File: config.mk
export PLATFORM = asap7
export DESIGN_NAME = vga_scan_controller_flat
export DESIGN_NICKNAME = d
export VERILOG_FILES = /design/src/rtl/vga_scan_controller_if.sv /design/src/rtl/vga_scan_controller.sv /design/src/flat_wrapper.sv
export SDC_FILE = /design/constraint.sdc
export NUM_CORES = 1
export LEC_CHECK = 0
export BUFFER_PORTS_ARGS = -buffer_cell BUFx3_ASAP7_75t_R
export CAP_MARGIN = 20
export CORE_MARGIN = 1.5
export CORE_UTILIZATION = 24
export CORNER = WC
export CTS_CLUSTER_SIZE = 10
export DETAILED_ROUTE_END_ITERATION = 7
export GPL_TIMING_DRIVEN = 0
export MAX_ROUTING_LAYER = M5
export PLACE_DENSITY_LB_ADDON = 0.2
export SETUP_SLACK_MARGIN = 20.0
export SLEW_MARGIN = 20
export SYNTH_ARGS = -nofsm -noshare
export SYNTH_HDL_FRONTEND = slang
export SYNTH_SLANG_ARGS = --single-unit
File: constraint.sdc
# times in ps, capacitances in fF
create_clock -name i_clk -period 935 [get_ports i_clk]
set_clock_uncertainty 20 [all_clocks]
set_input_delay 140.25 -clock i_clk [delete_from_list [all_inputs] [get_ports i_clk]]
set_output_delay 140.25 -clock i_clk [all_outputs]
set_load 2 [all_outputs]
File: src/rtl/vga_scan_controller_if.sv
// Line-fetch handshake between the VGA scan controller (master) and the
// framebuffer / line-buffer fetch engine (slave).
`timescale 1ns/1ps

interface vga_scan_controller_if #(
    parameter int unsigned P_CNT_WIDTH = 10
);
    logic                   o_fetch_req;
    logic [P_CNT_WIDTH-1:0] o_fetch_line;
    logic                   i_fetch_ack;

    modport master (
        output o_fetch_req,
        output o_fetch_line,
        input  i_fetch_ack
    );

    modport slave (
        input  o_fetch_req,
        input  o_fetch_line,
        output i_fetch_ack
    );
endinterface

File: src/rtl/vga_scan_controller.sv
// VGA horizontal/vertical timing with one line-fetch request per visible line.
// Optional feature: VGA_SCAN_UNDERRUN_DETECT_EN enables the end-of-line fetch deadline and o_underrun.
`timescale 1ns/1ps

module vga_scan_controller #(
    parameter int unsigned P_CNT_WIDTH     = 10,
    parameter int unsigned P_H_VISIBLE     = 640,
    parameter int unsigned P_H_FRONT_PORCH = 16,
    parameter int unsigned P_H_SYNC        = 96,
    parameter int unsigned P_H_BACK_PORCH  = 48,
    parameter int unsigned P_V_VISIBLE     = 480,
    parameter int unsigned P_V_FRONT_PORCH = 10,
    parameter int unsigned P_V_SYNC        = 2,
    parameter int unsigned P_V_BACK_PORCH  = 33,
    parameter bit          P_SYNC_POL      = 1'b0
) (
    input  logic                   i_clk,
    input  logic                   i_rst_n,
    input  logic                   i_en,
    output logic                   o_h_sync,
    output logic                   o_v_sync,
    output logic                   o_visible,
    output logic [P_CNT_WIDTH-1:0] o_x,
    output logic [P_CNT_WIDTH-1:0] o_y,
    output logic                   o_frame_start,
    vga_scan_controller_if.master  fetch,
    output logic                   o_underrun
);
    localparam int unsigned H_TOTAL    = P_H_VISIBLE + P_H_FRONT_PORCH + P_H_SYNC + P_H_BACK_PORCH;
    localparam int unsigned V_TOTAL    = P_V_VISIBLE + P_V_FRONT_PORCH + P_V_SYNC + P_V_BACK_PORCH;
    localparam int unsigned H_SYNC_BEG = P_H_VISIBLE + P_H_FRONT_PORCH;
    localparam int unsigned H_SYNC_END = H_SYNC_BEG + P_H_SYNC;
    localparam int unsigned V_SYNC_BEG = P_V_VISIBLE + P_V_FRONT_PORCH;
    localparam int unsigned V_SYNC_END = V_SYNC_BEG + P_V_SYNC;
    localparam int unsigned CNT_RANGE  = 1 << P_CNT_WIDTH;

    if (H_TOTAL > CNT_RANGE || V_TOTAL > CNT_RANGE) begin : g_range_check
        $error("vga_scan_controller: H_TOTAL/V_TOTAL exceed counter range of P_CNT_WIDTH");
    end

    typedef enum logic {
        ST_IDLE,
        ST_REQ
    } fetch_state_e;

    logic [P_CNT_WIDTH-1:0] h_cnt;
    logic [P_CNT_WIDTH-1:0] v_cnt;
    logic [P_CNT_WIDTH-1:0] line_q;
    logic [P_CNT_WIDTH-1:0] line_d;
    int unsigned            h_pos;
    int unsigned            v_pos;
    int unsigned            next_line;
    logic                   h_last;
    logic                   v_last;
    logic                   underrun_d;
    fetch_state_e           state_q;
    fetch_state_e           state_d;

    always_comb begin
        h_pos     = 32'(h_cnt);
        v_pos     = 32'(v_cnt);
        h_last    = (h_pos == H_TOTAL - 1);
        v_last    = (v_pos == V_TOTAL - 1);
        next_line = v_last ? 0 : v_pos + 1;
    end

    // NOTE: every variable gets its default first so no path through the case infers a latch.
    always_comb begin
        state_d    = state_q;
        line_d     = line_q;
        underrun_d = 1'b0;
        case (state_q)
            ST_IDLE: begin
                // Fetch for the line after this one, launched once its visible part is done.
                if (h_pos == P_H_VISIBLE && next_line < P_V_VISIBLE) begin
                    state_d = ST_REQ;
                    line_d  = P_CNT_WIDTH'(next_line);
                end
            end
            ST_REQ: begin
                if (fetch.i_fetch_ack) begin
                    state_d = ST_IDLE;
                end
`ifdef VGA_SCAN_UNDERRUN_DETECT_EN
                else if (h_last) begin
                    state_d    = ST_IDLE;
                    underrun_d = 1'b1;
                end
`endif
            end
            default: state_d = ST_IDLE;
        endcase
    end

    // NOTE: state registers use non-blocking assignments so every flop samples pre-edge values.
    always_ff @(posedge i_clk or negedge i_rst_n) begin
        if (!i_rst_n) begin
            h_cnt         <= '0;
            v_cnt         <= '0;
            state_q       <= ST_IDLE;
            line_q        <= '0;
            o_h_sync      <= ~P_SYNC_POL;
            o_v_sync      <= ~P_SYNC_POL;
            o_visible     <= 1'b0;
            o_x           <= '0;
            o_y           <= '0;
            o_frame_start <= 1'b0;
            o_underrun    <= 1'b0;
        end else if (i_en) begin
            h_cnt <= h_last ? '0 : h_cnt + 1'b1;
            if (h_last) begin
                v_cnt <= v_last ? '0 : v_cnt + 1'b1;
            end
            state_q       <= state_d;
            line_q        <= line_d;
            o_h_sync      <= (h_pos >= H_SYNC_BEG && h_pos < H_SYNC_END) ? P_SYNC_POL : ~P_SYNC_POL;
            o_v_sync      <= (v_pos >= V_SYNC_BEG && v_pos < V_SYNC_END) ? P_SYNC_POL : ~P_SYNC_POL;
            o_visible     <= (h_pos < P_H_VISIBLE) && (v_pos < P_V_VISIBLE);
            o_x           <= h_cnt;
            o_y           <= v_cnt;
            o_frame_start <= (h_pos == 0) && (v_pos == 0);
            o_underrun    <= underrun_d;
        end else begin
            o_frame_start <= 1'b0;
            o_underrun    <= 1'b0;
        end
    end

    assign fetch.o_fetch_req  = (state_q == ST_REQ);
    assign fetch.o_fetch_line = line_q;

endmodule

File: src/flat_wrapper.sv
// flat-port wrapper written by rule: the top's interface ports become plain ports
module vga_scan_controller_flat 
#(
    parameter int unsigned P_CNT_WIDTH     = 10,
    parameter int unsigned P_H_VISIBLE     = 640,
    parameter int unsigned P_H_FRONT_PORCH = 16,
    parameter int unsigned P_H_SYNC        = 96,
    parameter int unsigned P_H_BACK_PORCH  = 48,
    parameter int unsigned P_V_VISIBLE     = 480,
    parameter int unsigned P_V_FRONT_PORCH = 10,
    parameter int unsigned P_V_SYNC        = 2,
    parameter int unsigned P_V_BACK_PORCH  = 33,
    parameter bit          P_SYNC_POL      = 1'b0
)
  (i_clk, i_rst_n, i_en, o_h_sync, o_v_sync, o_visible, o_x, o_y, o_frame_start, o_underrun, fetch_o_fetch_req, fetch_o_fetch_line, fetch_i_fetch_ack);
  vga_scan_controller_if #(.P_CNT_WIDTH(P_CNT_WIDTH)) fetch_i ();
  input  logic i_clk;
  input  logic i_rst_n;
  input  logic i_en;
  output logic o_h_sync;
  output logic o_v_sync;
  output logic o_visible;
  output logic [P_CNT_WIDTH-1:0] o_x;
  output logic [P_CNT_WIDTH-1:0] o_y;
  output logic o_frame_start;
  output logic o_underrun;
  output wire logic [$bits(fetch_i.o_fetch_req)-1:0] fetch_o_fetch_req;
  output wire logic [$bits(fetch_i.o_fetch_line)-1:0] fetch_o_fetch_line;
  input wire logic [$bits(fetch_i.i_fetch_ack)-1:0] fetch_i_fetch_ack;
  assign fetch_o_fetch_req = fetch_i.o_fetch_req;
  assign fetch_o_fetch_line = fetch_i.o_fetch_line;
  assign fetch_i.i_fetch_ack = fetch_i_fetch_ack;
  vga_scan_controller #(.P_CNT_WIDTH(P_CNT_WIDTH), .P_H_VISIBLE(P_H_VISIBLE), .P_H_FRONT_PORCH(P_H_FRONT_PORCH), .P_H_SYNC(P_H_SYNC), .P_H_BACK_PORCH(P_H_BACK_PORCH), .P_V_VISIBLE(P_V_VISIBLE), .P_V_FRONT_PORCH(P_V_FRONT_PORCH), .P_V_SYNC(P_V_SYNC), .P_V_BACK_PORCH(P_V_BACK_PORCH), .P_SYNC_POL(P_SYNC_POL)) u_core (.i_clk(i_clk), .i_rst_n(i_rst_n), .i_en(i_en), .o_h_sync(o_h_sync), .o_v_sync(o_v_sync), .o_visible(o_visible), .o_x(o_x), .o_y(o_y), .o_frame_start(o_frame_start), .fetch(fetch_i), .o_underrun(o_underrun));
endmodule
# == Word-level counts from Yosys, hierarchy flattened ==
# Cells that the tools add are included.
# classes
reduce_logical,9
n_mux,9
n_bitwise,1
addsub,3
n_lt_le_gt_ge,7
n_eq_ne,3
div,0
n_mul,0
shift,0
# ops
operator,n
32-bit logical NOT,2
32-bit by 9-bit < comparator with 1-bit output (second input constant),1
32-bit two-way mux,1
10-bit == test (second input constant),3
10-bit by 1-bit adder with 10-bit output (second input constant),2
10-bit < comparator (second input constant),2
10-bit by 9-bit < comparator with 1-bit output (second input constant),2
10-bit two-way mux,2
10-bit by 1-bit adder with 11-bit output (second input constant),1
10-bit >= comparator (second input constant),1
10-bit by 9-bit >= comparator with 1-bit output (second input constant),1
1-bit logical AND,5
1-bit two-way mux,5
3-bit AND reduction,1
1-bit one-hot mux with 2 select lines,1
2-bit AND reduction,1
1-bit inverter,1
# word_totals
reg_bits,55
latchBits,0
ramBits,0
in_bits,4
output_inout_bits,36
mem_bits_ro,0
wordCells,42
n_memories,0

# == Logic depth before layout (Yosys ltp) ==
# Gate-level depths: netlist (run 1).
# logic_depth
depth_word,6
ltp_mapped,8
depth_no_buf,5

# == Least setup slack after synthesis (run 1) ==
# OpenSTA, ideal clock, no wires.
# synth_path
path_type,reg2reg
startpoint,register u_core.h_cnt[0]
endpoint,register u_core.v_cnt[6]
setup_ps,34.3
arrival_ps,452.7
path_stages_with_launch,7
required_time_ps,880.7
path_slack_ps,428.0
path_buffers,1
synth_period_minus_slack_ps,507.0
cell_sequence,DFFASRHQNx1 > OR4x1 > OR3x1 > OR2x2 > BUFx2 > OR3x1 > XOR2x2
# synth_between
elab_chain_cells,2
# synth_lines
item,line_no,rtl
start: declaration,vga_scan_controller.sv:46,logic [P_CNT_WIDTH-1:0] h_cnt;
start signal: assignment,vga_scan_controller.sv:110,h_cnt <= h_last ? '0 : h_cnt + 1'b1;
10-bit == test,vga_scan_controller.sv:62,h_last = (h_pos == H_TOTAL - 1);
2-bit AND reduction (no line),--,
end signal: assignment,vga_scan_controller.sv:112,v_cnt <= v_last ? '0 : v_cnt + 1'b1;
end: declaration,vga_scan_controller.sv:47,logic [P_CNT_WIDTH-1:0] v_cnt;
# Every way passes these cells.
# A chain may end at the register's enable or synchronous reset.

# == Worst setup path after layout (run 1) ==
# Ends and elaborated chain as after synthesis.

==> out/results.txt, run 1 <==
leakage = 0.502 uW
count leader, synth = DFFASRHQNx1
Avg Cell Area, Syn = 0.150 sq um
post-synthesis register bit count = 55
endpoints failing hold = 0
Setup TNS Final = 0 ps
DIE AREA = 258 sq um
antenna fix cells = 0
sequential area share after synthesis = 50.9%
largest net degree at the start of global routing = 25
Max Freq = 1.82 GHz
via count = 2636
Initial DRC Count = 72
status = completed
critical path peak fanout = 8
CTS clk-pin slew, worst paths = 47 ps
area share of the largest cell type after synthesis = 50.9%
Root Buffer = BUFx4
first-pass GRT wire length = 1310 um
Final Util = 30.8%
IR drop worst, VDD = 900 uV
switch share = 33.3%
internal power = 96.2 uW
Worst Setup End Kind = register
drt pass-1 iters = 4
Mapped Area = 40.9 sq um
Synth Flop Type = DFFASRHQNx1
CTS H-tree depth = 2
CTS resizes = 0
# DRC = 0
CTS Hold Bufs = 0
PortBufs = 38
clock network power share = 20.6%
crit path launch type = register
Yosys top cell by area = DFFASRHQNx1
Core ar. = 165 sq um
Post-synth top cells = DFFASRHQNx1 (55), INVx1 (41), NAND2x1 (27)
Routed Antenna Nets = 0
CP required = 975 ps
max-slew violation count = 0
power share of the combinational group = 33.2%
Post-synth ARST share = 100%
Unique masters post-synth = 33
drt wl/cell = 1.76 um
Die Span Y = 16.1 um
Worst Hold Class = input pin to asynchronous set/reset pin
NetSw = 48.2 uW
post-layout min period = 548 ps
total routed wirelength = 824 um
final instance area = 50.8 sq um
clock sink count = 55
Crit Path Class = register to register
Worst-Skew Late Latency = 87 ps
Final setup viols = 0
PwrDens = 2850 nW/um^2
filler cell count = 832
Final Cycle Share = 58.6%
Placed Area = 49.9 sq um
Slew HR = 64.7%
Initial Util = 24.8%
CTS tree = built
Post-CTS Setup Inserts = 0
vias in the first global route = 2528
I/O Pins = 40
synthesized instance count = 273
RSZ-0062 raised after global routing = false
die width = 16.1 um
arrival time at the worst endpoint = 588 ps
vias per cell = 5.62
worst slew pin tran = 113 ps
row count = 47
clock buffer depth = 2
max cap viols = 0
overall fraction of global-route tracks in use = 5.14%
Seq pwr share = 46.2%
grt total ovfl = 0
Yosys warning count = 1
main area contributors after synthesis = DFFASRHQNx1 (51%), OA21x2 (6.2%), NAND2x1 (5.8%)
routability cong. = 0.547
share of cells above drive strength 1 = 36.3%
Area Growth Syn to Fin = 24.2%
cts bufs inserted = 5
nets@finish = 378
Post-DP HPWL = 621 um
-- layout by cell type (no fill, tap or decap), drive strengths merged --
cell,count
NOR3,2
OR2,5
XNOR2,5
AND5,6
TIELO,1
DFFASRHQN,55
BUF,68
AND4,7
TIEHI,55
OAI22,1
AO21,11
NAND3,1
OR4,6
NAND2,27
AOI21,7
OR5,2
AND2,11
NOR2,5
OA21,25
OAI21,7
XOR2,8
OA211,1
INV,43
AND3,6
OR3,10
-- sequential cells by signal, summed over array words and instances (netlist names) --
signal / count
u_core.o_x: 10
u_core.o_visible: 1
u_core.h_cnt: 10
u_core.o_h_sync: 1
u_core.fetch.o_fetch_line: 10
u_core.fetch.o_fetch_req: 1
u_core.v_cnt: 10
u_core.o_frame_start: 1
u_core.o_y: 10
u_core.o_v_sync: 1
-- worst max-delay path, stage by stage, from the launching register on --
cell and delay (ps):
DFFASRHQNx1 135, OR4x1 82, OR3x1 77, OR2x2 46, BUFx2 48, OR3x1 57, XOR2x2 52
-- metal layers --
layer / routed length, um / GRT usage [%]
M2: 364 / 9.28
M3: 380 / 7.33
M4: 43 / 1.23
M5: 36 / 1.57
M6: 0 / -
M7: 0 / -
-- stage by stage --
stage / instances / hold WS (ps) / worst slack (ps) / power (uW)
2_1_floorplan: 327 / 60.9 / 428 / 103
3_5_place_dp: 461 / 65.3 / 394 / 117
4_1_cts: 469 / 21.8 / 390 / 147
3_3_place_gp: 459 / 65.3 / 397 / 116
5_1_grt: 469 / 17.6 / 375 / 151
6_report: 469 / 23.5 / 387 / 145
-- cell families after synthesis --
family,count (synthesis),synth area share [%]
AND/OR/NAND/NOR,88,21.0
buffers and inverters,63,9.33
flip-flops,55,50.9
AO/OA/AOI/OAI,52,13.4
XOR/XNOR,13,5.13
other,2,0.214
-- final timing paths --
path,cells after the start,slack [ps],to,from
min reg2reg,1,65,u_core.fetch.o_fetch_line[8],u_core.fetch.o_fetch_line[8]
max,6,387,u_core.v_cnt[6],u_core.h_cnt[0]
min,1,24,u_core.o_visible,i_rst_n
min in group i_clk,3,56,u_core.fetch.o_fetch_req,fetch_i_fetch_ack
max in group asynchronous,2,773,u_core.o_v_sync,i_rst_n
max reg2reg,6,387,u_core.v_cnt[6],u_core.h_cnt[0]
-- final cells by class --
| type | count | area, sq um | area share (%) |
|---|---|---|---|
| plain buffers | 22 | 2.03 | 3.99 |
| well taps | 94 | 2.74 | 5.39 |
| clock buffers | 6 | 0.714 | 1.41 |
| flip-flops and latches | 55 | 20.8 | 41.0 |
| clock inverters | 2 | 0.175 | 0.344 |
| repair buffers | 40 | 3.91 | 7.69 |
| multi-input cells | 153 | 16.2 | 31.8 |
| inverters | 41 | 1.79 | 3.53 |
| tie cells | 56 | 2.45 | 4.82 |
-- power by group through the flow --
stage	clock, uW	combinational [uW]	sequential, uW
4_1_cts	30.9	48.8	67.0
3_3_place_gp	0	47.7	68.4
6_report	29.9	48.0	66.9
2_1_floorplan	0	35.9	67.4
3_5_place_dp	0	48.5	68.5
5_1_grt	32.3	51.2	67.7
No activity file was read; power rests on OpenSTA's default activity.
==> inputs of run 2 (changes only) <==
==> constraint.sdc (replaced) <==
# times in ps, capacitances in fF
create_clock -name i_clk -period 511 [get_ports i_clk]
set_clock_uncertainty 20 [all_clocks]
set_input_delay 76.65 -clock i_clk [delete_from_list [all_inputs] [get_ports i_clk]]
set_output_delay 76.65 -clock i_clk [all_outputs]
set_load 2 [all_outputs]
==> run 2 against run 1 <==
First-iteration DRC count is 46% lower; worst setup slack got worse by 370 ps; hold slack got worse by 2.8 ps; wire length grew 4.0%; largest power group unchanged.
==> out/results.txt, run 2 (synthesis gave the netlist of run 1 again) <==
Max Freq = 2.02 GHz (+11%)
endpoints failing hold = 0 (unchanged)
Placed Instances = 461 (unchanged)
drt wl/cell = 1.74 um (-1.1%)
die width = 16.1 um (unchanged)
vias per cell = 5.53 (-1.6%)
# DRC = 0 (unchanged)
filler cell count = 825 (-0.84%)
overall fraction of global-route tracks in use = 5.35% (+0.20 points)
Initial DRC Count = 39 (-46%)
clock network power share = 19.7% (-0.9 points)
switch share = 32.5% (-0.75 points)
first-pass GRT wire length = 1370 um (+4.3%)
Storage cell area = 20.8 sq um (unchanged)
CTS clk-pin slew, worst paths = 45 ps (-2 ps)
RR Startpoint = u_core.v_cnt[2]
final instance area = 52.9 sq um (+4.0%)
internal power = 184 uW (+92%)
Initial Util = 24.8% (unchanged)
Worst Hold End = u_core.fetch.o_fetch_req
arrival time at the worst endpoint = 535 ps (-53 ps)
Die Span Y = 16.1 um (unchanged)
slowest cell on the critical path = DFFASRHQNx1
Placed Area = 49.9 sq um (about the same)
most repeated library cell on the critical path = BUFx6f
critical path peak fanout = 5 (-3)
Non-Filler Instances = 493 (+5.1%)
worst slew pin tran = 133 ps (+20.3 ps)
share of cells above drive strength 1 = 40.4% (+4.1 points)
drt pass-1 iters = 4 (unchanged)
largest net degree at the start of global routing = 21 (-16%)
Seq pwr share = 43.1% (-3.1 points)
power share of the combinational group = 37.2% (+4.0 points)
worst path cell trace = BUFx6f -> OR5x1 -> BUFx6f -> XNOR2x1 -> OR4x1 -> BUFx6f -> NAND3x2 -> OA21x2
Tot Pwr = 274 uW (+89%)
antenna fix cells = 0 (unchanged)
area occupied by multi-input gates = 16.5 sq um (+1.9%)
I/O Pins = 40 (unchanged)
worst reg2reg setup slack = 16 ps (-370 ps)
Core ar. = 165 sq um (unchanged)
CTS H-tree depth = 2 (unchanged)
total routed wirelength = 857 um (+4.0%)
Worst-Skew Late Latency = 86 ps (about the same)
CP top delay family = simple AND/OR/NAND/NOR gates
Post-DP HPWL = 621 um (about the same)
max-slew violation count = 0 (unchanged)
grt total ovfl = 0 (unchanged)
Final setup viols = 0 (unchanged)
worst path bufs/invs = 3 (+2)
cts bufs inserted = 5 (unchanged)
DIE AREA = 258 sq um (unchanged)
CP required = 551 ps (-424 ps)
most frequent cells in the layout = DFFASRHQNx1 (55), TIEHIx1 (55), BUFx3 (45)
Worst Hold Class = input pin to register
via count = 2726 (+3.4%)
max cap viols = 0 (unchanged)
routability cong. = 0.547 (about the same)
Slew HR = 58.4% (-6.3 points)
IR drop worst, VDD = 1810 uV (+100%)
post-layout min period = 495 ps (-53.8 ps)
r2r endpoint = u_core.fetch.o_fetch_line[1]
Hold Crit Start = fetch_i_fetch_ack
PortBufs = 38 (unchanged)
Final Cycle Share = 96.8% (+38 points)
Area Growth Syn to Fin = 29.2%
Worst Reg-to-Reg Cells = 8 (+2)
Crit Path Class = register to register
status = completed
Worst Setup End Kind = register
leakage = 0.533 uW (+6.2%)
Root Buffer = BUFx4
clock sink count = 55 (unchanged)
CTS tree = built
RSZ-0062 raised after global routing = true
Routed Antenna Nets = 0 (unchanged)
vias in the first global route = 2649 (+4.8%)
clock buffer depth = 2 (unchanged)
nets@finish = 402 (+6.3%)
Hold Path Stages = 4
row count = 47 (unchanged)
PwrDens = 5180 nW/um^2 (+82%)
NetSw = 89.0 uW (+85%)
Crit path largest cell delay = 100 ps (-36 ps)
crit path launch type = register
CP Depth = 8 (+2)
run 2: changes by cell type in the layout (fill, tap and decap cells not counted), moves of 2 or more:
cell	previous run	this run
BUFx6f	4	6
BUFx3	38	45
BUFx4f	3	1
BUFx2	15	32
run 2: worst min-delay path: cells and delay by family:
family | cells | cell delay (ps)
compound gates | 1 | 25
buf+inv | 2 | 41
simple gates | 1 | 11
run 2: power by group through the flow:
stage | clock network, uW | logic [uW] | registers [uW]
6_report | 53.8 | 102 | 118
5_1_grt | 58.6 | 108 | 119
4_1_cts | 56.2 | 102 | 118
3_5_place_dp | 0 | 88.4 | 125
3_3_place_gp | 0 | 87.1 | 125
2_1_floorplan | 0 | 65.5 | 123
run 2: per-stage QoR:
stage | setup slack [ps] | hold WS [ps] | util (%) | setup TNS (ps)
2_1_floorplan | 9.24 | 13.8 | - | 0
3_3_place_gp | -22.2 | 64.9 | 29.9 | -129
3_5_place_dp | -19.6 | 65.5 | 30.2 | -119
4_1_cts | 18.4 | 17.5 | 32.0 | 0
5_1_grt | 8.21 | 17.7 | 32.0 | 0
6_report | 16.5 | 20.7 | 32.0 | 0
run 2: area by class of cell:
type	instances	share of cell area, %
Sequential cell	55	39.4
Multi-Input combinational cell	154	31.2
Timing Repair Buffer	63	10.5
Tap cell	94	5.18
Tie cell	56	4.63
Buffer	22	4.00
Inverter	41	3.39
Clock buffer	7	1.49
Clock inverter	1	0.165
run 2: layer usage:
layer	track usage, %	routed length (um)
M7	-	0
M6	-	0
M5	1.72	39
M4	1.17	47
M3	8.01	400
M2	9.19	369
run 2: worst max-delay path by stage:
stage | startpoint | end
3_3_place_gp | u_core.v_cnt[4] | u_core.fetch.o_fetch_line[1]
6_report | u_core.v_cnt[2] | u_core.fetch.o_fetch_line[1]
3_5_place_dp | u_core.v_cnt[4] | u_core.fetch.o_fetch_line[1]
4_1_cts | u_core.v_cnt[2] | u_core.fetch.o_fetch_line[1]
2_1_floorplan | u_core.v_cnt[2] | u_core.fetch.o_fetch_line[1]
5_1_grt | u_core.v_cnt[2] | u_core.fetch.o_fetch_line[1]
run 2: what timing repair did:
| item | 4_1_cts | 5_1_grt |
|---|---|---|
| hold buffers | 4 | 0 |
| endpoints found under the setup margin | 11 | 10 |
| gates resized for setup | 6 | 1 |
| endpoints found under the hold margin | 20 | 0 |
| cloned | 2 | 0 |
| setup buffers | 17 | 1 |
| pin swaps | 6 | 4 |
==> inputs of run 3 (changes only) <==
--- a/config.mk
+++ b/config.mk
@@ -5,6 +5,7 @@
 export SDC_FILE = /design/constraint.sdc
 export NUM_CORES = 1
 export LEC_CHECK = 0
+export ABC_AREA = 1
 export BUFFER_PORTS_ARGS = -buffer_cell BUFx3_ASAP7_75t_R
 export CAP_MARGIN = 20
 export CORE_MARGIN = 1.5
==> run 3 against run 2 <==
Total power is 20% lower; die area increased by 7.0%; wire length up 8.1%; register-to-register slack improved by 19 ps; design area up 6.9%; critical path depth shrank 2; via count is 7.6% higher; worst setup slack improved by 19 ps; first-iteration DRC count up 7.7%; sequential share of layout area is 2.5 points lower; area after synthesis is 8.6% higher; clock-buffer cell count is 1 higher; highest routed layer unchanged.
==> out/results.txt, run 3 <==
overall fraction of global-route tracks in use = 5.45% (+0.11 points)
Placed Area = 53.7 sq um (+7.7%)
Yosys top cell by area = DFFASRHQNx1
via count = 2932 (+7.6%)
worst slew pin tran = 95.4 ps (-37.8 ps)
Final Cycle Share = 93.0% (-3.7 points)
Worst Setup End Kind = register
clock sink count = 55 (unchanged)
Area Growth Syn to Fin = 27.1%
Crit Path Class = register to register
grt total ovfl = 0 (unchanged)
Post-DP HPWL = 718 um (+16%)
most frequent cells in the layout = INVx1 (56), DFFASRHQNx1 (55), TIEHIx1 (55)
IR drop worst, VDD = 1310 uV (-28%)
Synth Flop Type = DFFASRHQNx1
PortBufs = 37 (-2.6%)
Final setup viols = 0 (unchanged)
CP required = 551 ps (about the same)
DIE AREA = 276 sq um (+7.0%)
Avg Cell Area, Syn = 0.145 sq um (-3.4%)
clock buffer depth = 2 (unchanged)
Core ar. = 179 sq um (+8.6%)
sequential area share after synthesis = 46.9% (-4.0 points)
CTS tree = built
Yosys warning count = 1 (unchanged)
Worst Hold Class = input pin to register
vias in the first global route = 2699 (+1.9%)
PwrDens = 3860 nW/um^2 (-25%)
main area contributors after synthesis = DFFASRHQNx1 (47%), NOR2x1 (8.1%), AO21x1 (5.9%)
count leader, synth = INVx1
CTS clk-pin slew, worst paths = 44 ps (about the same)
arrival time at the worst endpoint = 515 ps (-20 ps)
Die Span Y = 16.6 um (+3.4%)
Initial DRC Count = 42 (+7.7%)
Tot Pwr = 218 uW (-20%)
RSZ-0062 raised after global routing = false
Routed Antenna Nets = 0 (unchanged)
most common library cell in the layout ignoring fill and taps = INVx1
row count = 49 (+4.3%)
share of cells above drive strength 1 = 30.4% (-10 points)
Initial Util = 24.8% (about the same)
endpoints failing hold = 0 (unchanged)
Post-synth ARST share = 100% (unchanged)
final instance area = 56.5 sq um (+6.9%)
CTS H-tree depth = 2 (unchanged)
area share of the largest cell type after synthesis = 46.9% (-4.0 points)
Mapped Area = 44.4 sq um (+8.6%)
Placed Instances = 499 (+8.2%)
status = completed
Worst-Skew Late Latency = 89 ps (+3 ps)
Non-Filler Instances = 529 (+7.3%)
drt wl/cell = 1.75 um (+0.70%)
Setup TNS Final = 0 ps (unchanged)
largest net degree at the start of global routing = 22 (+4.8%)
first-pass GRT wire length = 1470 um (+7.4%)
cts bufs inserted = 5 (unchanged)
vias per cell = 5.54 (+0.24%)
routability cong. = 0.590 (+7.9%)
antenna fix cells = 0 (unchanged)
# DRC = 0 (unchanged)
nets@finish = 434 (+8.0%)
I/O Pins = 40 (unchanged)
post-layout min period = 475 ps (-19.1 ps)
Unique masters post-synth = 34 (+3.0%)
total routed wirelength = 926 um (+8.1%)
Post-synth top cells = INVx1 (56), DFFASRHQNx1 (55), NOR2x1 (41)
critical path peak fanout = 10 (+5)
Slew HR = 70.2% (+12 points)
die width = 16.6 um (+3.4%)
post-synthesis register bit count = 55 (unchanged)
max-slew violation count = 0 (unchanged)
drt pass-1 iters = 4 (unchanged)
Final Util = 31.5% (-0.51 points)
synthesized instance count = 307 (+12%)
Root Buffer = BUFx4
max cap viols = 0 (unchanged)
leakage = 0.644 uW (+21%)
crit path launch type = register
Max Freq = 2.10 GHz (+4.0%)
==> run 3: changes by cell type in the layout (fill, tap and decap cells not counted), sizes merged, moves of 5 or more <==
cell	previous run	this run
AO21	11	31
AOI21	7	16
AOI211	0	9
BUF	92	83
INV	42	62
NAND2	27	10
NOR2	5	57
OA21	25	5
OR2	5	0
OR3	10	2
==> run 3: critical path, stage by stage, from the launching register on <==
cell	delay, ps
DFFASRHQNx1	117
NOR2x1	45
AND3x1	64
AND2x2	48
AND2x2	59
BUFx3	56
AO21x1	36
==> run 3: metal layers <==
layer | track usage, % | wire length [um] | vias to the layer above
M5 | 1.16 | 23 | 0
M7 | - | 0 | -
M1 | - | - | 1145
M3 | 8.42 | 464 | 89
M2 | 9.58 | 402 | 1671
M4 | 1.20 | 36 | 27
M6 | - | 0 | 0
==> run 3: worst paths after layout <==
check                                                   from                            to  slack (ps)  depth (start not counted)
worst max-delay path                         u_core.h_cnt[0]               u_core.v_cnt[5]          36                          6
worst min-delay path                                    i_en                 u_core.o_y[9]          15                          3
worst max register to register               u_core.h_cnt[0]               u_core.v_cnt[5]          36                          6
worst min register to register  u_core.fetch.o_fetch_line[9]  u_core.fetch.o_fetch_line[9]          62                          1
max in group asynchronous                            i_rst_n                 u_core.o_y[7]         331                          6
min in group asynchronous                            i_rst_n               u_core.h_cnt[2]          26                          4
==> run 3: where the power goes <==
part           leakage [uW]  internal (uW)  total [uW]  switching [uW]
Clock                0.0144           23.3        54.4            31.1
Combinational         0.499           29.4        62.5            32.6
Sequential            0.130           92.6         101            8.46
==> run 3: metrics by stage <==
step / setup WS [ps] / hold slack (ps)
after floorplan: 27.4 / 13.8
after global placement: -11.6 / 62.3
after detailed placement: -12.9 / 61.6
after CTS: 21.3 / 13.1
after global routing: 20.3 / 11.7
final: 35.6 / 14.8
==> run 3: layout make-up <==
| type | count | area [sq um] |
|---|---|---|
| timing repair buffer | 62 | 5.98 |
| tap | 98 | 2.86 |
| sequential | 55 | 20.8 |
| clock buffer | 8 | 0.860 |
| inverter | 62 | 2.84 |
| buffer | 13 | 1.20 |
| fill | 870 | 123 |
| multi-input combinational | 175 | 19.5 |
| tie | 56 | 2.45 |
==> run 3: kinds of logic after synthesis <==
group                  count (synthesis)  synth area share (%)
AO/OA/AOI/OAI                         68                  16.9
buffers and inverters                 75                  9.09
XOR/XNOR                               8                  2.89
AND/OR/NAND/NOR                       99                  24.0
flip-flops                            55                  46.9
other                                  2                 0.197
==> run 3: timing repair <==
item,in CTS,in global routing
hold endpoints to repair,21,0
resized for setup,0,0
hold buffers,3,0
setup buffers,9,10
pin swaps,2,1
endpoints found under the setup margin,10,16
